## config.mk

```make
export PLATFORM = asap7
export DESIGN_NAME = timer_prog_seq
export DESIGN_NICKNAME = d
export VERILOG_FILES = /design/src/rtl/timer_prog_pkg.sv /design/src/rtl/timer_prog_fifo.sv /design/src/rtl/timer_prog_seq.sv
export SDC_FILE = /design/constraint.sdc
export NUM_CORES = 1
export LEC_CHECK = 0
export BUFFER_PORTS_ARGS = -buffer_cell BUFx4_ASAP7_75t_R
export CAP_MARGIN = 20
export CORE_MARGIN = 1.2
export CORE_UTILIZATION = 40
export CORNER = BC
export CTS_CLUSTER_SIZE = 40
export DETAILED_ROUTE_END_ITERATION = 10
export PLACE_DENSITY = 0.69
export REMOVE_ABC_BUFFERS = 1
export SYNTH_ARGS = -nofsm -noshare
export SYNTH_HDL_FRONTEND = slang
export SYNTH_SLANG_ARGS = --single-unit
```

## constraint.sdc

```tcl
# times in ps, capacitances in fF
create_clock -name clk -period 251 [get_ports clk]
set_input_delay 37.65 -clock clk [delete_from_list [all_inputs] [get_ports clk]]
set_output_delay 37.65 -clock clk [all_outputs]
set_load 5 [all_outputs]
```

## src/rtl/timer_prog_pkg.sv

```systemverilog
// Shared types, bus constants and command legality rules
// for the timer programming sequencer.
package timer_prog_pkg;

  typedef enum logic [2:0] {
    ST_IDLE,
    ST_CTRL,
    ST_MSN,
    ST_LSN,
    ST_GAP
  } state_e;

  typedef struct packed {
    logic       sel;
    logic [2:0] mode;
    logic [7:0] count;
  } cmd_t;

  localparam logic [1:0] ADDR_CTRL = 2'b10;
  localparam logic [1:0] ADDR_IDLE = 2'b11;

  localparam logic [7:0] C0_MIN = 8'd2;
  localparam logic [7:0] C0_MAX = 8'd150;
  localparam logic [7:0] C1_MIN = 8'd50;
  localparam logic [7:0] C1_MAX = 8'd200;

  localparam logic [2:0] MODE_RATE = 3'd2;
  localparam logic [2:0] MODE_SQW  = 3'd3;
  localparam logic [2:0] MODE_SWS  = 3'd4;
  localparam logic [2:0] MODE_MAX  = 3'd4;

  function automatic logic cmd_legal(
    input logic       sel,
    input logic [2:0] mode,
    input logic [7:0] n
  );
    logic in_rng;
    logic par_ok;
    if (sel)
      in_rng = (n >= C1_MIN) && (n <= C1_MAX);
    else
      in_rng = (n >= C0_MIN) && (n <= C0_MAX);
    // rate mode needs an even divisor, square-wave style modes an odd one
    unique case (1'b1)
      mode == MODE_RATE: par_ok = ~n[0];
      mode == MODE_SQW:  par_ok = n[0];
      mode == MODE_SWS:  par_ok = n[0];
      default:           par_ok = 1'b1;
    endcase
    return in_rng && (mode <= MODE_MAX) && par_ok;
  endfunction

endpackage

```

## src/rtl/timer_prog_fifo.sv

```systemverilog
// Small synchronous command FIFO with full/empty flags.
// Push and pop on the same edge keep occupancy unchanged.
module timer_prog_fifo #(
  parameter int DEPTH = 2,
  parameter int W     = 12
) (
  input  logic         clk,
  input  logic         rst_n,
  input  logic         push_i,
  input  logic [W-1:0] wdata_i,
  input  logic         pop_i,
  output logic [W-1:0] rdata_o,
  output logic         full_o,
  output logic         empty_o
);

  localparam int AW = $clog2(DEPTH);

  logic [W-1:0] mem_q [DEPTH];
  logic [AW:0]  wp_q;
  logic [AW:0]  rp_q;
  logic         do_push;
  logic         do_pop;

  assign empty_o = (wp_q == rp_q);
  assign full_o  = (wp_q[AW] != rp_q[AW]) &&
                   (wp_q[AW-1:0] == rp_q[AW-1:0]);
  assign do_push = push_i & ~full_o;
  assign do_pop  = pop_i & ~empty_o;
  assign rdata_o = mem_q[rp_q[AW-1:0]];

  always_ff @(posedge clk) begin
    if (do_push) mem_q[wp_q[AW-1:0]] <= wdata_i;
  end

  always_ff @(posedge clk or negedge rst_n) begin
    if (!rst_n) begin
      wp_q <= '0;
      rp_q <= '0;
    end else begin
      if (do_push) wp_q <= wp_q + 1'b1;
      if (do_pop)  rp_q <= rp_q + 1'b1;
    end
  end

endmodule

```

## src/rtl/timer_prog_seq.sv

```systemverilog
// Command sequencer: checks queued timer commands and
// serialises legal ones as CTRL/MSN/LSN bus writes.
module timer_prog_seq
  import timer_prog_pkg::*;
#(
  parameter int DEPTH    = 2,
  parameter int IDLE_GAP = 1
) (
  input  logic       clk,
  input  logic       rst_n,
  input  logic       cmd_valid,
  output logic       cmd_ready,
  input  logic       cmd_sel,
  input  logic [2:0] cmd_mode,
  input  logic [7:0] cmd_count,
  output logic       rsp_valid,
  output logic       rsp_err,
  output logic       rsp_sel,
  output logic [3:0] t_d,
  output logic [1:0] t_a,
  output logic       busy
);

  localparam logic [3:0] GAP_N = 4'(IDLE_GAP);

  state_e     state_q;
  logic       sel_q;
  logic [7:0] cnt_q;
  logic [3:0] gap_q;

  cmd_t wcmd;
  cmd_t head;
  logic fifo_full;
  logic fifo_empty;
  logic pop;

  assign wcmd = '{sel: cmd_sel, mode: cmd_mode, count: cmd_count};
  assign pop  = (state_q == ST_IDLE) & ~fifo_empty;

  timer_prog_fifo #(
    .DEPTH (DEPTH),
    .W     ($bits(cmd_t))
  ) u_fifo (
    .clk     (clk),
    .rst_n   (rst_n),
    .push_i  (cmd_valid),
    .wdata_i (wcmd),
    .pop_i   (pop),
    .rdata_o (head),
    .full_o  (fifo_full),
    .empty_o (fifo_empty)
  );

  assign cmd_ready = ~fifo_full;
  assign busy      = ~fifo_empty | (state_q != ST_IDLE);

  // Bus outputs are set for the state being entered, so the
  // state register always names what the bus currently shows.
  always_ff @(posedge clk or negedge rst_n) begin
    if (!rst_n) begin
      state_q   <= ST_IDLE;
      sel_q     <= 1'b0;
      cnt_q     <= '0;
      gap_q     <= '0;
      t_a       <= ADDR_IDLE;
      t_d       <= '0;
      rsp_valid <= 1'b0;
      rsp_err   <= 1'b0;
      rsp_sel   <= 1'b0;
    end else begin
      rsp_valid <= 1'b0;
      unique case (state_q)
        ST_IDLE: begin
          if (!fifo_empty) begin
            if (cmd_legal(head.sel, head.mode, head.count)) begin
              sel_q   <= head.sel;
              cnt_q   <= head.count;
              state_q <= ST_CTRL;
              t_a     <= ADDR_CTRL;
              t_d     <= {head.sel, head.mode};
            end else begin
              rsp_valid <= 1'b1;
              rsp_err   <= 1'b1;
              rsp_sel   <= head.sel;
            end
          end
        end
        ST_CTRL: begin
          state_q <= ST_MSN;
          t_a     <= {1'b0, sel_q};
          t_d     <= cnt_q[7:4];
        end
        ST_MSN: begin
          state_q <= ST_LSN;
          t_d     <= cnt_q[3:0];
        end
        ST_LSN: begin
          t_a       <= ADDR_IDLE;
          t_d       <= '0;
          rsp_valid <= 1'b1;
          rsp_err   <= 1'b0;
          rsp_sel   <= sel_q;
          if (GAP_N != 4'd0) begin
            state_q <= ST_GAP;
            gap_q   <= GAP_N - 4'd1;
          end else begin
            state_q <= ST_IDLE;
          end
        end
        ST_GAP: begin
          if (gap_q == 4'd0) state_q <= ST_IDLE;
          else               gap_q   <= gap_q - 4'd1;
        end
        default: state_q <= ST_IDLE;
      endcase
    end
  end

endmodule

```

## asap7_excerpts/config.mk

```make
# From asap7/config.mk (excerpt)
# The design's config.mk overrides what is set with ?=.
export DONT_USE_CELLS          = *x1p*_ASAP7* *xp*_ASAP7*
export DONT_USE_CELLS          += SDF* ICG*
export MIN_ROUTING_LAYER       ?= M2
export MIN_CLK_ROUTING_LAYER   ?= M4
export MAX_ROUTING_LAYER       ?= M7
```

## asap7_excerpts/tech.lef

```lef
# From asap7/lef/asap7_tech_1x_201209.lef (excerpt)
LAYER M2
  TYPE ROUTING ;
  DIRECTION HORIZONTAL ;
  WIDTH 0.018 ;
  PITCH 0.045 0.036 ;
END M2
LAYER M3
  TYPE ROUTING ;
  DIRECTION VERTICAL ;
  PITCH 0.036 ;
  WIDTH 0.018 ;
END M3
LAYER M4
  TYPE ROUTING ;
  DIRECTION HORIZONTAL ;
  PITCH 0.048 ;
  WIDTH 0.024 ;
END M4
LAYER M5
  TYPE ROUTING ;
  DIRECTION VERTICAL ;
  PITCH 0.048 ;
  WIDTH 0.024 ;
END M5
LAYER M6
  TYPE ROUTING ;
  DIRECTION HORIZONTAL ;
  PITCH 0.064 ;
  WIDTH 0.032 ;
END M6
LAYER M7
  TYPE ROUTING ;
  DIRECTION VERTICAL ;
  PITCH 0.064 ;
  WIDTH 0.032 ;
  TYPE ROUTING ;
  DIRECTION VERTICAL ;
END M7
# From asap7/lef/asap7sc7p5t_28_R_1x_220121a.lef (excerpt)
SITE asap7sc7p5t
  CLASS CORE ;
  SIZE 0.054 BY 0.270 ;
END asap7sc7p5t
```

## asap7_excerpts/setRC.tcl

```tcl
# From asap7/setRC.tcl (excerpt)
# kohm/um and fF/um, for estimates until the routed wires are extracted.
set_layer_rc -layer M2 -resistance 4.62311E-02 -capacitance 1.84542E-01
set_layer_rc -layer M3 -resistance 3.63251E-02 -capacitance 1.53955E-01
set_layer_rc -layer M4 -resistance 2.03083E-02 -capacitance 1.89434E-01
set_layer_rc -layer M5 -resistance 1.93005E-02 -capacitance 1.71593E-01
set_layer_rc -layer M6 -resistance 1.18619E-02 -capacitance 1.76146E-01
set_layer_rc -layer M7 -resistance 1.25311E-02 -capacitance 1.47030E-01
set_wire_rc -signal -resistance 3.23151E-02 -capacitance 1.73323E-01
set_wire_rc -clock -resistance 5.13971E-02 -capacitance 1.44549E-01
```

## asap7_excerpts/cells.lib

```liberty
/* Parts of the Liberty data used for synthesis and timing (excerpt, values as in the source). It
   holds, for a selection of cell families, the type with the most total area after synthesis of run
   1. Some cells of the worst setup path after synthesis of run 1 are included. Delay tables are
   given for some arcs of that path. The other tables are samples, cut to their first index points.
   All files have the units and conditions of the first. Other cells, attributes and tables are
   omitted. */
/* asap7/lib/NLDM/asap7sc7p5t_AO_RVT_FF_nldm_211120.lib.gz */
library (asap7sc7p5t_AO_RVT_FF_nldm_211120) {
  delay_model : table_lookup;
  capacitive_load_unit (1,ff);
  leakage_power_unit : "1pW";
  time_unit : "1ps";
  voltage_unit : "1V";
  input_threshold_pct_fall : 50;
  input_threshold_pct_rise : 50;
  nom_temperature : 0;
  nom_voltage : 0.77;
  output_threshold_pct_fall : 50;
  output_threshold_pct_rise : 50;
  slew_lower_threshold_pct_fall : 10;
  slew_lower_threshold_pct_rise : 10;
  slew_upper_threshold_pct_fall : 90;
  slew_upper_threshold_pct_rise : 90;
  operating_conditions (PVT_0P77V_0C) {
    process : 1;
    temperature : 0;
    voltage : 0.77;
  }
  cell (AO21x1_ASAP7_75t_R) {
    area : 0.08748;
    leakage_power () {
      value : 82.0151;
    }
    pin (Y) {
      direction : output;
      function : "(A1 * A2) + (B)";
    }
    pin (A1) {
      direction : input;
      capacitance : 0.620008;
    }
    pin (A2) {
      direction : input;
      capacitance : 0.634173;
    }
    pin (B) {
      direction : input;
      capacitance : 0.634463;
    }
  }
}
/* asap7/lib/NLDM/asap7sc7p5t_OA_RVT_FF_nldm_211120.lib.gz */
library (asap7sc7p5t_OA_RVT_FF_nldm_211120) {
  cell (OA21x2_ASAP7_75t_R) {
    area : 0.10206;
    leakage_power () {
      value : 118.393;
    }
    pin (Y) {
      direction : output;
      function : "(A1 * B) + (A2 * B)";
    }
    pin (A1) {
      direction : input;
      capacitance : 0.618357;
    }
    pin (A2) {
      direction : input;
      capacitance : 0.64849;
    }
    pin (B) {
      direction : input;
      capacitance : 0.636321;
    }
  }
}
/* asap7/lib/NLDM/asap7sc7p5t_SIMPLE_RVT_FF_nldm_211120.lib.gz */
library (asap7sc7p5t_SIMPLE_RVT_FF_nldm_250407) {
  lu_table_template (delay_template_7x7) {
    variable_1 : input_net_transition;
    variable_2 : total_output_net_capacitance;
  }
  power_lut_template (power_template_7x7) {
    variable_1 : input_transition_time;
    variable_2 : total_output_net_capacitance;
  }
  cell (AND3x1_ASAP7_75t_R) {
    area : 0.08748;
    cell_leakage_power : 64.4823;
    leakage_power () {
      value : 64.4823;
    }
    pin (Y) {
      direction : output;
      function : "(A * B * C)";
    }
    pin (A) {
      direction : input;
      capacitance : 0.653322;
    }
    pin (B) {
      direction : input;
      capacitance : 0.612447;
    }
    pin (C) {
      direction : input;
      capacitance : 0.645417;
    }
  }
  cell (NAND2x1_ASAP7_75t_R) {
    area : 0.08748;
    cell_leakage_power : 73.0228;
    leakage_power () {
      value : 73.0228;
    }
    pin (Y) {
      direction : output;
      function : "(!A) + (!B)";
      timing () {
        related_pin : "B";
        timing_sense : negative_unate;
        timing_type : combinational;
        cell_rise (delay_template_7x7) {
          index_1 ("5, 10, 20, 40, 80, 160, 320");
          index_2 ("0.72, 1.44, 2.88, 5.76, 11.52, 23.04, 46.08");
          values ( \
            "6.22961, 8.31209, 12.2772, 19.9626, 35.14, 65.3641, 125.764", \
            "7.80387, 9.91639, 13.8902, 21.6295, 36.8554, 67.1283, 127.512", \
            "10.0462, 12.84, 17.2648, 25.0184, 40.2995, 70.6058, 131.058", \
            "13.3297, 16.99, 22.7989, 31.8865, 47.2529, 77.6117, 138.115", \
            "18.2496, 23.0692, 30.6842, 42.7136, 61.0688, 91.7357, 152.261", \
            "25.8527, 32.0535, 42.1948, 58.0262, 82.2779, 119.461, 180.477", \
            "38.1517, 46.3585, 59.5284, 80.5217, 112.785, 161.697, 236.168" \
          );
        }
      }
      internal_power () {
        related_pin : "B";
        rise_power (power_template_7x7) {
          index_1 ("5, 10, 20");
          index_2 ("0.72, 1.44, 2.88");
          values ( \
            "0.258992, 0.283162, 0.305277", \
            "0.236216, 0.257186, 0.281577", \
            "0.228164, 0.240709, 0.257539" \
          );
        }
      }
    }
    pin (A) {
      direction : input;
      capacitance : 1.07898;
    }
    pin (B) {
      direction : input;
      capacitance : 1.08055;
    }
  }
}
/* asap7/lib/NLDM/asap7sc7p5t_SEQ_RVT_FF_nldm_220123.lib */
library (asap7sc7p5t_SEQ_RVT_FF_nldm_220123) {
  lu_table_template (delay_template_7x7) {
    variable_1 : input_net_transition;
    variable_2 : total_output_net_capacitance;
  }
  power_lut_template (passive_power_template_7x1) {
    variable_1 : input_transition_time;
  }
  cell (DFFASRHQNx1_ASAP7_75t_R) {
    area : 0.37908;
    leakage_power () {
      value : 190.671;
    }
    pin (QN) {
      direction : output;
      function : "IQN";
      timing () {
        related_pin : "CLK";
        timing_sense : non_unate;
        timing_type : rising_edge;
        cell_fall (delay_template_7x7) {
          index_1 ("5, 10, 20, 40, 80, 160, 320");
          index_2 ("0.72, 1.44, 2.88, 5.76, 11.52, 23.04, 46.08");
          values ( \
            "36.5224, 40.4407, 46.7566, 56.3899, 71.9257, 99.6584, 153.253", \
            "38.0546, 41.9779, 48.2945, 57.9249, 73.4601, 101.169, 154.744", \
            "40.8568, 44.7739, 51.0991, 60.73, 76.2625, 103.966, 157.508", \
            "45.0069, 48.9207, 55.2367, 64.8754, 80.4174, 108.155, 161.747", \
            "50.5199, 54.4289, 60.7485, 70.3828, 85.9414, 113.695, 167.257", \
            "57.7569, 61.6462, 67.9493, 77.5765, 93.1119, 120.851, 174.49", \
            "66.8251, 70.6945, 76.9778, 86.5942, 102.135, 129.85, 183.41" \
          );
        }
      }
    }
    pin (CLK) {
      direction : input;
      capacitance : 0.503152;
      internal_power () {
        when : "(!D * !RESETN * !SETN * !QN)";
        rise_power (passive_power_template_7x1) {
          index_1 ("5, 10, 20");
          values ( \
            "0.3345, 0.32966, 0.324972" \
          );
        }
      }
    }
    pin (D) {
      direction : input;
      capacitance : 0.623429;
    }
    pin (RESETN) {
      direction : input;
      capacitance : 0.802909;
    }
    pin (SETN) {
      direction : input;
      capacitance : 1.16446;
    }
    ff (IQN,IQNN) {
      clear : "!SETN";
      clocked_on : "CLK";
      next_state : "!D";
      preset : "!RESETN";
    }
  }
}
```

# Word level (Yosys, flattened, before mapping)
# Memory sizes are Yosys's and may differ from the RTL's.
# Index checks and enable logic that the tools add are counted.
dict set report op_classes {
  add_sub_neg 3
  n_lt_le_gt_ge 5
  n_eq_ne 15
  n_mux 29
  bitwise_logic 7
  n_reduce_logical 19
}
# operator n
set op_table {}
lappend op_table {{8-bit <= comparator (second input constant)} 2}
lappend op_table {{4-bit one-hot mux with 4 select lines} 1}
lappend op_table {{3-bit one-hot mux with 5 select lines} 1}
lappend op_table {{3-bit AND reduction} 5}
lappend op_table {{1-bit 2-to-1 mux} 13}
lappend op_table {{3-bit by 2-bit == test with 1-bit output (second input constant)} 4}
lappend op_table {{4-bit 2-to-1 mux} 3}
lappend op_table {{3-bit 2-to-1 mux} 3}
lappend op_table {{8-bit by 2-bit >= comparator with 1-bit output (second input constant)} 1}
lappend op_table {{8-bit by 6-bit >= comparator with 1-bit output (second input constant)} 1}
lappend op_table {{2-bit != test (second input constant)} 4}
lappend op_table {{1-bit one-hot mux with 2 select lines} 4}
lappend op_table {{4-bit one-hot mux with 2 select lines} 1}
lappend op_table {{3-bit == test (second input constant)} 2}
lappend op_table {{2-bit one-hot mux with 3 select lines} 1}
lappend op_table {{3-bit nonzero test} 2}
lappend op_table {{1-bit logical AND} 5}
lappend op_table {{2-bit by 1-bit adder with 2-bit output (second input constant)} 2}
lappend op_table {{4-bit logical NOT} 1}
lappend op_table {{2-bit 2-to-1 mux} 2}
lappend op_table {{2-bit nonzero test} 2}
lappend op_table {{4-bit nonzero test} 1}
lappend op_table {{4-bit by 1-bit subtractor with 4-bit output (second input constant)} 1}
lappend op_table {{1-bit AND} 3}
lappend op_table {{other kinds (11)} 13}
dict set report word_totals {
  regBits 29
  ram_bits 24
  input_bits 15
  output_inout_bits 11
  elab_cells 90
  memories 1
}
# name depth word_bits read_ports rd_ports_with_merged_regs wr line_no
set mem_list {}
lappend mem_list {u_fifo.mem_q 2 12 1 0 1 timer_prog_fifo.sv:19} ;# logic [W-1:0] mem_q [DEPTH];

# Longest topological paths before layout
# Gate-level depths: netlist of run 1.
# An unclocked memory read counts as a cell.
dict set report depth {
  word_depth 11
  depth_mapped 12
  depth_no_buf 8
}

# By module
# From an unflattened synthesis of run 1, not the netlist that was laid out.
dict set report hier_totals {
  cells_unflattened 299
  hier_area_um2 42.369
}
# module n_inst cells_per_inst area_each_um2 seq_area_each_um2
set by_module_without_submodules {}
lappend by_module_without_submodules {timer_prog_seq 1 146 21.316 9.477}
lappend by_module_without_submodules {timer_prog_fifo 1 153 21.054 8.515}

# Worst setup path before layout of run 1
# Ideal clock, no wire load.
dict set report synth_timing {
  path_kind {register -> register}
  from {register u_fifo.rp_q[0]}
  to {memory u_fifo.mem_q[0][6]}
  setup_ps 15.1
  t_arrival_ps 228.9
  required_time_ps 235.9
  slack_ps 7.0
  stages_incl_launch_ff 11
  n_path_buf 4
  synth_period_minus_slack_ps 244.0
  cell_sequence {DFFASRHQNx1 BUFx6f BUFx12f BUFx4f XNOR2x1 NAND2x1 AND2x2 NAND2x2 BUFx3 NAND2x1 OA21x2}
}
dict set report synth_between {
  elab_chain_len 6
}
# element line_no
set synth_rtl {}
lappend synth_rtl {{start, declared} timer_prog_fifo.sv:21} ;# logic [AW:0] rp_q;
lappend synth_rtl {{start signal, assigned} timer_prog_fifo.sv:42} ;# if (do_pop) rp_q <= rp_q + 1'b1;
lappend synth_rtl {{1-bit == test} timer_prog_fifo.sv:27} ;# (wp_q[AW-1:0] == rp_q[AW-1:0]);
lappend synth_rtl {{1-bit logical AND} timer_prog_fifo.sv:26} ;# assign full_o = (wp_q[AW] != rp_q[AW]) &&
lappend synth_rtl {{1-bit NOT} -}
lappend synth_rtl {{net cmd_ready} timer_prog_seq.sv:12} ;# output logic cmd_ready,
lappend synth_rtl {{1-bit AND} timer_prog_fifo.sv:28} ;# assign do_push = push_i & ~full_o;
lappend synth_rtl {{1-bit 2-to-1 mux} timer_prog_fifo.sv:33} ;# if (do_push) mem_q[wp_q[AW-1:0]] <= wdata_i;
lappend synth_rtl {{1-bit 2-to-1 mux (implied by the code)} timer_prog_fifo.sv:33}
lappend synth_rtl {{end, declared} timer_prog_fifo.sv:19}
# The timed path passes the listed nets, and every way through them passes these cells.

# Worst setup path after layout of run 1
dict set report layout_timing {
  from {register u_fifo.rp_q[0]}
  to {register state_q[0]}
}
dict set report layout_between {
  elab_chain_len 10
  elab_cells_between_ends 25
  cone_classes {order compare: 5; eq/ne: 6; mux: 6; bitwise: 1; reduce/logical: 6; memory: 1}
}
# element line_no
set layout_rtl {}
lappend layout_rtl {{memory read 2 x 12 bit} -}
lappend layout_rtl {{8-bit by 2-bit >= comparator with 1-bit output, or another cell as far along} timer_prog_pkg.sv:42} ;# in_rng = (n >= C0_MIN) && (n <= C0_MAX);
lappend layout_rtl {{1-bit logical AND, on equally long branches} {timer_prog_pkg.sv:42, timer_prog_pkg.sv:40}}
lappend layout_rtl {{1-bit 2-to-1 mux} timer_prog_pkg.sv:39} ;# if (sel)
lappend layout_rtl {{1-bit 2-to-1 mux} timer_prog_seq.sv:74} ;# if (!fifo_empty) begin
lappend layout_rtl {{1-bit 2-to-1 mux} timer_prog_seq.sv:72} ;# unique case (state_q)
lappend layout_rtl {{1-bit logical AND (2 in series)} timer_prog_pkg.sv:50} ;# return in_rng && (mode <= MODE_MAX) && par_ok;
lappend layout_rtl {{2-bit by 1-bit != test with 1-bit output (no line)} -}
lappend layout_rtl {{3-bit AND reduction (no line) *} -}
lappend layout_rtl {{end signal, assigned} timer_prog_seq.sv:61} ;# state_q <= ST_IDLE;
lappend layout_rtl {{end signal, assigned} timer_prog_seq.sv:78} ;# state_q <= ST_CTRL;
lappend layout_rtl {{end signal, assigned} timer_prog_seq.sv:89} ;# state_q <= ST_MSN;
lappend layout_rtl {{end, declared} timer_prog_seq.sv:26} ;# state_e state_q;
# Every way passes the cells marked *; elsewhere a longest branch is shown, timed or not. The select of a mux whose other input is x is not followed.
# A chain may end at the register's enable or synchronous reset.

# Use of the excerpt's cells after synthesis of run 1
# cell n total_area_um2
set synth_cells_by_type {}
lappend synth_cells_by_type {DFFASRHQNx1 29 10.993}
lappend synth_cells_by_type {NAND2x1 34 2.974}
lappend synth_cells_by_type {OA21x2 28 2.858}
lappend synth_cells_by_type {AO21x1 26 2.274}
lappend synth_cells_by_type {AND3x1 17 1.487}
lappend synth_cells_by_type {{types not in the excerpt (32)} 151 19.800}
lappend synth_cells_by_type {{all cells} 285 40.387}

# Cell delays on the worst setup path before layout of run 1
# Ideal clock, no wire load.
dict set report synth_launch {
  path_kind {register -> register}
  launch_clk_at_ps 0.0
}
# cell pins edges in_slew_ps fanout output_load_fF arc_delay_ps t_out_ps
set synth_arcs {}
lappend synth_arcs {DFFASRHQNx1 {CLK to QN} {rise to fall} 0.0 1 1.33 38.3 38.3}
lappend synth_arcs {BUFx6f {A to Y} {fall to fall} 18.3 9 9.91 19.5 57.8}
lappend synth_arcs {BUFx12f {A to Y} {fall to fall} 12.1 10 8.00 15.2 73.0}
lappend synth_arcs {BUFx4f {A to Y} {fall to fall} 7.7 10 8.21 17.5 90.5}
lappend synth_arcs {XNOR2x1 {A to Y} {fall to fall} 13.5 2 1.60 17.5 108.0}
lappend synth_arcs {NAND2x1 {A to Y} {fall to rise} 16.9 2 5.58 24.9 132.9}
lappend synth_arcs {AND2x2 {B to Y} {rise to rise} 38.9 7 6.89 30.5 163.4}
lappend synth_arcs {NAND2x2 {B to Y} {rise to fall} 24.8 6 5.59 14.6 178.0}
lappend synth_arcs {BUFx3 {A to Y} {fall to fall} 20.3 10 9.94 24.8 202.8}
lappend synth_arcs {NAND2x1 {B to Y} {fall to rise} 19.6 1 0.64 9.6 212.4}
lappend synth_arcs {OA21x2 {B to Y} {rise to rise} 14.5 1 0.62 16.5 228.9}
dict set report synth_capture {
  t_arrival_ps 228.9
  required_time_ps 235.9
  slack_ps 7.0
}

==> results of run 1 <==
cell families (layout without fill, tap and decap cells):
| kind of cell | Yosys count | count (layout) | share of synthesized area |
|---|---|---|---|
| XOR/XNOR | 7 | 7 | 0.02816 |
| AND/OR/NAND/NOR | 95 | 95 | 0.2188 |
| buffers and inverters | 42 | 83 | 0.07112 |
| AO/OA/AOI/OAI | 87 | 87 | 0.2354 |
| flip-flops | 53 | 53 | 0.4455 |
| other | 1 | 29 | 0.001083 |
cells in the mapped netlist, types with 3 or more instances:
library cell,number
AO21x1,26
INVx1,29
XOR2x2,3
OA22x2,5
NAND2x1,34
DFFASRHQNx1,29
AND2x2,14
AOI22x1,5
BUFx2,4
AND3x1,17
NOR2x1,12
AOI21x1,8
OA21x2,28
DFFHQNx1,24
XNOR2x2,3
OA211x2,4
OR3x1,10
area by class of cell:
cell class                      instances  area (sq um)  share of cell area
Clock inverter                          3        0.2041            0.004302
Timing Repair Buffer                   45         4.578             0.09650
Tie cell                               29         1.268             0.02674
Tap cell                               72         2.100             0.04425
Clock buffer                            5        0.3645            0.007683
Sequential cell                        53         17.99              0.3792
Multi-Input combinational cell        189         19.58              0.4127
Inverter                               30         1.356             0.02858
sequential cells by signal, indices dropped and copies added (netlist names):
| register | cells |
|---|---|
| rsp_err | 1 |
| u_fifo.rp_q | 2 |
| t_a | 2 |
| rsp_valid | 1 |
| u_fifo.mem_q | 24 |
| cnt_q | 8 |
| gap_q | 4 |
| t_d | 4 |
| state_q | 3 |
| u_fifo.wp_q | 2 |
| rsp_sel | 1 |
| sel_q | 1 |
per-layer routing:
| layer | global-route usage | up-vias |
|---|---|---|
| M4 | 0.01651 | 14 |
| M1 | - | 1058 |
| M2 | 0.1311 | 1434 |
| M7 | 0 | - |
| M3 | 0.1048 | 85 |
| M6 | 0 | 0 |
| M5 | 0.009997 | 0 |
power by group:
group / total (mW) / switching (mW) / leakage [nW] / internal [mW]
Sequential: 0.698 / 0.134 / 6.80 / 0.564
Combinational: 1.34 / 0.657 / 18.8 / 0.685
Clock: 0.137 / 0.104 / 0.348 / 0.0338
stage by stage:
step	TNS [ps]	setup slack, ps	util
floorplan	-1554	-70.93	-
global placement	0	7.101	0.4722
detailed placement	0	2.175	0.4722
CTS	-0.9102	-0.4755	0.4866
global route	-91.33	-8.979	0.4886
finish	-6.316	-1.485	0.4886
worst max path at each step:
| stage | start | to | cells past startpoint |
|---|---|---|---|
| finish | u_fifo.rp_q[0] | state_q[0] | 9 |
| global route | u_fifo.rp_q[0] | t_d[2] | 9 |
| CTS | u_fifo.rp_q[0] | t_d[2] | 10 |
| detailed placement | u_fifo.rp_q[0] | cnt_q[7] | 10 |
| global placement | u_fifo.rp_q[0] | cnt_q[7] | 10 |
| floorplan | u_fifo.rp_q[0] | cnt_q[7] | 8 |
repair_timing:
item | 4_1_cts | 5_1_grt
resized for setup | 5 | 1
setup buffers | 4 | 2
gates cloned | 3 | 0
pin swaps | 2 | 2
endpoints found under the setup margin | 9 | 16
hold buffers | 1 | 0
hold endpoints to repair | 12 | 0
worst register-to-register path, stage delays in order (launching register included):
cell	delay, ps
DFFASRHQNx1	58
BUFx3	24
INVx4	14
AO21x2	24
OA22x2	18
AO21x1	13
AO32x1	23
AO21x2	26
AND2x4	22
AND3x1	19
==> results.sh, run 1 <==
export IMPL_start_util=0.4159
export IMPL_totalWireLength_microns=656
export IMPL_layout_common_cells="NAND2x1 (33), INVx1 (29), DFFASRHQNx1 (29), TIEHIx1 (29), OA21x2 (28)"
export IMPL_die_h_microns=12.45
export IMPL_grt_use_total=0.05385
export IMPL_drive_above_1_share=0.3503
export IMPL_r2r_end="state_q[0]"
export IMPL_async_reset_ff_frac=0.5472
export IMPL_area_growth_pct=17.47
export IMPL_finalClockSkew_ps=4.374
export IMPL_powerDensity_nw_per_um2=45900
export IMPL_grt_pass1_vias=2519
export IMPL_synth_top_cell_by_area="DFFASRHQNx1"
export IMPL_tightest_slew_ps=56.79
export IMPL_crit_fanout=13
export IMPL_antenna_cells=0
export IMPL_violations="negative setup slack"
export IMPL_cts_sinks=53
export IMPL_grt_pass1_wl_microns=1116
export IMPL_final_cell_area_sq_um=47.44
export IMPL_synth_seq_cells=53
export IMPL_placeableCoreArea_sq_um=97.10
export IMPL_hp_class="in2async"
export IMPL_slew_violations=0
export IMPL_cts_buffer_depth=2
export IMPL_ys_top_cells_by_area="DFFASRHQNx1 (27%), DFFHQNx1 (17%), NAND2x1 (7.4%), OA21x2 (7.1%), AO21x1 (5.6%)"
export IMPL_final_cells=426
export IMPL_dpl_cell_area_sq_um=45.85
export IMPL_synth_area_sq_um=40.39
export IMPL_critPathKind="reg2reg"
export IMPL_relSlewSlack=0.8225
export IMPL_num_vias=2591
export IMPL_reg2regPathDepth=9
export IMPL_cp_end_kind="flop"
export IMPL_slowest_stage="DFFASRHQNx1"
export IMPL_grt_max_degree=30
export IMPL_nets=368
export IMPL_top_layer_used="M5"
export IMPL_irDropWorstVdd_uv=13760
export IMPL_wl_m2_microns=289
export IMPL_drc=0
export IMPL_maxCapViolations=0
export IMPL_syn_avg_cell_area_sq_um=0.1417
export IMPL_dr_wl_m3_microns=312
export IMPL_htree_levels=2
export IMPL_fin_ws_ps=-1.485
export IMPL_p_leak_nw=25.95
export IMPL_period_needed_ps=252.5
export IMPL_cts_tree="done"
export IMPL_worstSetupStartpointType="flop"
export IMPL_num_io_pins=26
export IMPL_grt_ovfl_total=0
export IMPL_setup_viol=6
export IMPL_gp_congestion=0.5204
export IMPL_ys_seq_area_frac=0.4455
export IMPL_power_mw=2.178
export IMPL_dr_wl_m4_microns=41
export IMPL_cts_root_buf="BUFx2"
export IMPL_rsz0062_at_grt="true"
export IMPL_synthFlopType="DFFASRHQNx1"
export IMPL_dp_cells=408
export IMPL_synth_distinct_cells=37
export IMPL_arrival_ps=282
export IMPL_worst_path_buf_inv=2
export IMPL_synth_cells=285
export IMPL_dieWidth_microns=12.45
export IMPL_vias_per_cell=6.082
export IMPL_fill_cells=511
export IMPL_finalHoldViolCount=0
export IMPL_port_buffers=25
export IMPL_wire_per_inst_microns=1.540
export IMPL_holdWs_ps=9.438
export IMPL_std_cell_rows=36
export IMPL_clk_latency_ps=43
export IMPL_yosysWarnings=1
export IMPL_crit_chain="BUFx3 > INVx4 > AO21x2 > OA22x2 > AO21x1 > AO32x1 > AO21x2 > AND2x4 > AND3x1"
export IMPL_r2r_slack_ps=-1
export IMPL_dp_hpwl_microns=492.5
export IMPL_fmax_mhz=3961
export IMPL_die_area_sq_um=155.0
export IMPL_finalCritPeriodShare=1.006
export IMPL_dr_pass1_iters=2
export IMPL_layout_commonest_cell="NAND2x1"
export IMPL_drtIter0Drc=33
export IMPL_cts_buffers=5
export IMPL_crit_path_frequent_cell="AO21x2"
export IMPL_required_ps=281
export IMPL_r2r_start="u_fifo.rp_q[0]"
export IMPL_cp_top_family="compound AO/OA/AOI/OAI gates"
export IMPL_cp_slowest_stage_delay_ps=58
export IMPL_synth_top_area_frac=0.2722
export IMPL_clk_pin_slew_ps=35
export IMPL_drtAntennaViolNets=0
export IMPL_outcome="finished, violations left"
Note: power is estimated with default switching activity, not from simulation.
==> inputs of run 2 (changes only) <==
--- a/config.mk
+++ b/config.mk
@@ -12,7 +12,8 @@
 export CORNER = BC
 export CTS_CLUSTER_SIZE = 40
 export DETAILED_ROUTE_END_ITERATION = 10
-export PLACE_DENSITY = 0.69
+export PLACE_DENSITY_LB_ADDON = 0.15
+export RECOVER_POWER = 100
 export REMOVE_ABC_BUFFERS = 1
 export SYNTH_ARGS = -nofsm -noshare
 export SYNTH_HDL_FRONTEND = slang
==> run 2 against run 1 <==
Effect of this change:
- the flow now finishes without violations
- final area down 0.86%
- final cell count down 1.2%
- via count down 0.77%
- sequential cell count unchanged
- count of clock-buffer cells in the layout up 2
- combinational power about the same
==> results.sh, run 2 (synthesized netlist as in run 1, its figures left out) <==
export IMPL_outcome="completed"
export IMPL_drtIter0Drc=82
export IMPL_totalWireLength_microns=662
export IMPL_die_area_sq_um=155.0
export IMPL_clk_latency_ps=44
export IMPL_grt_pass1_wl_microns=1109
export IMPL_hp_class="in2reg"
export IMPL_cts_root_buf="BUFx2"
export IMPL_slew_violations=0
export IMPL_place_ws_ps=8.102
export IMPL_grt_use_total=0.05458
export IMPL_num_vias=2571
export IMPL_rsz0062_at_grt="true"
export IMPL_clk_pin_slew_ps=35
export IMPL_final_cells=421
export IMPL_endpoint="t_d[0]"
export IMPL_crit_fanout=7
export IMPL_maxCapViolations=0
export IMPL_critPathKind="reg2reg"
export IMPL_largest_register_ffs=24
export IMPL_drtAntennaViolNets=0
export IMPL_powerDensity_nw_per_um2=46120
export IMPL_tightest_slew_ps=97.51
export IMPL_cp_slowest_stage_delay_ps=51
export IMPL_p_leak_nw=25.50
export IMPL_crit_start="u_fifo.rp_q[0]"
export IMPL_layout_commonest_cell="NAND2x1"
export IMPL_slowest_stage="DFFASRHQNx1"
export IMPL_path_depth=9
export IMPL_port_buffers=25
export IMPL_reg2regPathDepth=9
export IMPL_arrival_ps=275
export IMPL_cp_end_kind="flop"
export IMPL_worst_path_buf_inv=1
export IMPL_cts_tree="done"
export IMPL_htree_levels=2
export IMPL_dr_pass1_iters=4
export IMPL_fill_cells=519
export IMPL_finalHoldViolCount=0
export IMPL_cts_buffer_depth=2
export IMPL_start_util=0.4159
export IMPL_grt_ovfl_total=0
export IMPL_drc=0
export IMPL_num_io_pins=26
export IMPL_finalClockSkew_ps=5.229
export IMPL_grt_max_degree=30
export IMPL_nets=363
export IMPL_area_growth_pct=16.46
export IMPL_grt_pass1_vias=2414
export IMPL_antenna_cells=0
export IMPL_holdWs_ps=9.730
export IMPL_relSlewSlack=0.6953
export IMPL_r2r_end="t_d[0]"
export IMPL_cts_sinks=53
export IMPL_placeableCoreArea_sq_um=97.10
export IMPL_fmax_mhz=4077
export IMPL_dieWidth_microns=12.45
export IMPL_cts_buffers=5
export IMPL_required_ps=281
export IMPL_layout_common_cells="NAND2x1 (33), INVx1 (29), DFFASRHQNx1 (29), TIEHIx1 (29), OA21x2 (28)"
export IMPL_setup_viol=0
export IMPL_dp_hpwl_microns=509.8
export IMPL_gp_congestion=0.5245
export IMPL_die_h_microns=12.45
export IMPL_drive_above_1_share=0.3381
export IMPL_r2r_slack_ps=6
export IMPL_finalCritPeriodShare=0.9771
export IMPL_dp_cells=409
export IMPL_cp_top_family="compound AO/OA/AOI/OAI gates"
export IMPL_final_cell_area_sq_um=47.04
export IMPL_vias_per_cell=6.107
export IMPL_crit_chain="BUFx3 > AND4x1 > AO31x2 > AND3x1 > NOR2x1 > AO32x1 > AO21x2 > AND2x4 > AOI22x1"
export IMPL_fin_ws_ps=5.740
export IMPL_wire_per_inst_microns=1.572
export IMPL_worstSetupStartpointType="flop"
export IMPL_period_needed_ps=245.3
export IMPL_std_cell_rows=36
export IMPL_utilization=0.4844
export IMPL_r2r_start="u_fifo.rp_q[0]"
export IMPL_irDropWorstVdd_uv=12270
export IMPL_dpl_cell_area_sq_um=45.82
[run 2: cell count changes in the layout (fill, tap and decap cells not counted), sizes merged]
cell | previous run | this run
INV | 33 | 31
BUF | 50 | 47
[run 2: timing repair]
action                     in CTS  in global routing
hold endpoints to repair        4                  0
gates resized for setup         3                  6
setup endpoints to repair       1                 15
hold buffers                    1                  0
gates cloned                    0                  1
pin swaps                       0                  5
setup buffers                   0                  2
[run 2: cell type report]
class | count | area [sq um] | share of cell area
clock buffer | 7 | 0.6561 | 0.01395
tap | 72 | 2.100 | 0.04464
tie | 29 | 1.268 | 0.02697
inverter | 30 | 1.371 | 0.02914
clock inverter | 1 | 0.05832 | 0.001240
timing repair buffer | 40 | 3.966 | 0.08431
multi-input combinational | 189 | 19.62 | 0.4172
sequential | 53 | 17.99 | 0.3825
[run 2: per-layer routing]
layer	wire length (microns)	share of wire	GRT usage	vias up
M1	-	-	-	1048
M2	288	0.44	0.1286	1424
M3	319	0.48	0.1064	86
M4	38	0.057	0.01808	13
M5	15	0.023	0.01324	0
M6	0	0	0	0
M7	0	0	0	-
[run 2: worst min path at each step]
stage	endpoint	startpoint	depth (start not counted)	slack, ps
after CTS	u_fifo.mem_q[1][0]	cmd_count[0]	3	9
after detailed placement	gap_q[3]	gap_q[3]	1	37
final	u_fifo.mem_q[1][0]	cmd_count[0]	3	10
after floorplan	t_a[0]	rst_n	0	12
after global placement	gap_q[3]	gap_q[3]	1	36
after global routing	u_fifo.mem_q[1][0]	cmd_count[0]	3	8
[run 2: per-stage QoR]
step	power [mW]	TNS, ps
after floorplan	1.766	-1554
after global placement	1.992	0
after detailed placement	1.996	0
after CTS	2.155	0
after global routing	2.254	-5.082
final	2.169	0
[run 2: power breakdown]
part | total [mW] | internal, mW | leakage, nW | switching, mW
Sequential | 0.697 | 0.564 | 6.80 | 0.133
Clock | 0.156 | 0.0563 | 0.489 | 0.0994
Combinational | 1.32 | 0.662 | 18.2 | 0.654
[run 2: worst reg2reg max path, stage delays in order (launching register included)]
cell and delay (ps):
DFFASRHQNx1 51, BUFx3 21, AND4x1 25, AO31x2 20
AND3x1 20, NOR2x1 7, AO32x1 28, AO21x2 27
AND2x4 23, AOI22x1 11
==> inputs of run 3 (changes only) <==
--- a/config.mk
+++ b/config.mk
@@ -7,6 +7,7 @@
 export LEC_CHECK = 0
 export BUFFER_PORTS_ARGS = -buffer_cell BUFx4_ASAP7_75t_R
 export CAP_MARGIN = 20
+export CORE_ASPECT_RATIO = 0.5
 export CORE_MARGIN = 1.2
 export CORE_UTILIZATION = 40
 export CORNER = BC
==> run 3 against run 2 <==
Effect of this change:
- the run now ends with negative setup slack unresolved
- global-route usage is 0.15 points higher
- sequential cell count unchanged
- combinational power about the same
- register-to-register slack got worse by 6 ps
- sequential power increased by 0.7%
- fmax down 2.5%
- count of clock-buffer cells in the layout is 1 higher
- final area fell by 1.0%
- sequential share of layout area is 0.40 points higher
==> results.sh, run 3 (synthesized netlist as in run 1, its figures left out) <==
export IMPL_cts_buffer_depth=2
export IMPL_htree_levels=2
export IMPL_port_buffers=25
export IMPL_layout_commonest_cell="NAND2x1"
export IMPL_dieWidth_microns=16.61
export IMPL_nets=362
export IMPL_drc=0
export IMPL_tightest_slew_ps=102.5
export IMPL_cts_hold_buffers=0
export IMPL_gp_congestion=0.5436
export IMPL_rsz0062_at_grt="true"
export IMPL_dp_hpwl_microns=524.5
export IMPL_fmax_mhz=3976
export IMPL_setup_viol=2
export IMPL_power_frac_clock=0.074
export IMPL_arrival_ps=282
export IMPL_num_vias=2596
export IMPL_required_ps=281
export IMPL_vias_per_cell=6.523
export IMPL_p_seq_frac=0.319
export IMPL_finalClockSkew_ps=3.685
export IMPL_drive_above_1_share=0.3448
export IMPL_clk_pin_slew_ps=21
export IMPL_outcome="finished, violations left"
export IMPL_wire_per_inst_microns=1.766
export IMPL_area_growth_pct=15.27
export IMPL_switchingPower_mw=0.8930
export IMPL_fin_ws_ps=-0.5375
export IMPL_period_needed_ps=251.5
export IMPL_dpl_cell_area_sq_um=45.04
export IMPL_irDropWorstVdd_uv=7619
export IMPL_finalCritPeriodShare=1.002
export IMPL_p_int_mw=1.305
export IMPL_antenna_cells=0
export IMPL_largest_register_ffs=24
export IMPL_swShare=0.4062
export IMPL_drtIter0Drc=42
export IMPL_grt_pass1_vias=2361
export IMPL_layout_common_cells="NAND2x1 (33), INVx1 (29), BUFx4 (29), DFFASRHQNx1 (29), TIEHIx1 (29)"
export IMPL_cts_tree="done"
export IMPL_cts_buffers=5
export IMPL_std_cell_rows=25
export IMPL_cts_root_buf="BUFx4"
export IMPL_hp_class="in2async"
export IMPL_slew_violations=0
export IMPL_relSlewSlack=0.6797
export IMPL_num_io_pins=26
export IMPL_final_setup_tns_ps=-0.7108
export IMPL_critPathKind="reg2reg"
export IMPL_grt_use_total=0.05612
export IMPL_fill_cells=491
export IMPL_dr_pass1_iters=3
export IMPL_cp_end_kind="flop"
export IMPL_worstSetupStartpointType="flop"
export IMPL_die_area_sq_um=157.9
export IMPL_clk_latency_ps=45
export IMPL_dp_cells=384
export IMPL_totalWireLength_microns=703
export IMPL_r2r_slack_ps=-0.5
export IMPL_violations="negative setup slack"
export IMPL_final_cell_area_sq_um=46.55
export IMPL_finalHoldViolCount=0
export IMPL_grt_ovfl_total=0
export IMPL_grt_max_degree=30
export IMPL_p_leak_nw=25.73
export IMPL_maxCapViolations=0
export IMPL_grt_pass1_wl_microns=1145
export IMPL_cts_sinks=53
export IMPL_die_h_microns=9.505
export IMPL_final_cells=398
export IMPL_start_util=0.4229
export IMPL_crit_fanout=8
export IMPL_drtAntennaViolNets=0
export IMPL_placeableCoreArea_sq_um=95.50
export IMPL_p_comb_frac=0.607
export IMPL_powerDensity_nw_per_um2=47220
-- run 3: path summary, 6_finish.rpt --
check / to / from / depth (start not counted)
max in group asynchronous: t_a[1] / rst_n / 1
min: rsp_sel / rst_n / 1
max reg2reg: t_d[1] / u_fifo.rp_q[0] / 9
max: t_d[1] / u_fifo.rp_q[0] / 9
min in group clk: u_fifo.mem_q[1][0] / cmd_count[0] / 3
min reg2reg: gap_q[3] / gap_q[3] / 1
-- run 3: layout make-up --
class,count,area [sq um],area share
well taps,50,1.458,0.03132
tie cells,29,1.268,0.02725
inverters,30,1.371,0.02944
repair buffers,39,4.068,0.08738
clock buffers,8,0.7290,0.01566
multi-input cells,189,19.67,0.4225
flip-flops and latches,53,17.99,0.3865
-- run 3: critical path, cell delays in order, from the launching register on --
cell and delay [ps]:
DFFASRHQNx1 54, BUFx6f 22, AND2x4 16, AO21x2 20, OR3x1 21, AO21x1 14, AO32x1 27, AO21x2 27
AND2x4 22, AOI22x1 11
-- run 3: what timing repair did --
| action | 4_1_cts | 5_1_grt |
|---|---|---|
| resized for setup | 2 | 10 |
| pin swaps | 0 | 11 |
| endpoints found under the setup margin | 3 | 16 |
| gates cloned | 0 | 2 |
| setup buffers | 0 | 4 |
-- run 3: metal layers --
| metal | part of all wire | up-vias | routed length (microns) | track usage |
|---|---|---|---|---|
| M7 | 0 | - | 0 | 0 |
| M6 | 0 | 0 | 0 | 0 |
| M5 | 0.024 | 0 | 17 | 0.01490 |
| M4 | 0.053 | 20 | 37 | 0.01805 |
| M3 | 0.44 | 84 | 310 | 0.09876 |
| M2 | 0.48 | 1447 | 337 | 0.1419 |
| M1 | - | 1045 | - | - |
-- run 3: per-stage QoR --
stage	hold WS, ps	power [mW]	setup slack (ps)	util
6_report	6.309	2.198	-0.5375	0.4875
5_1_grt	8.450	2.288	-8.099	0.4875
4_1_cts	2.175	2.157	0.9301	0.4800
3_5_place_dp	36.88	1.995	2.406	0.4716
3_3_place_gp	36.87	1.984	8.878	0.4716
2_1_floorplan	11.86	1.766	-70.93	-
-- run 3: power groups by stage --
stage / registers (mW) / clock network [mW] / logic (mW)
floorplan: 0.731 / 0 / 1.04
global placement: 0.712 / 0 / 1.27
detailed placement: 0.712 / 0 / 1.28
CTS: 0.700 / 0.165 / 1.29
global route: 0.712 / 0.173 / 1.40
finish: 0.702 / 0.162 / 1.33
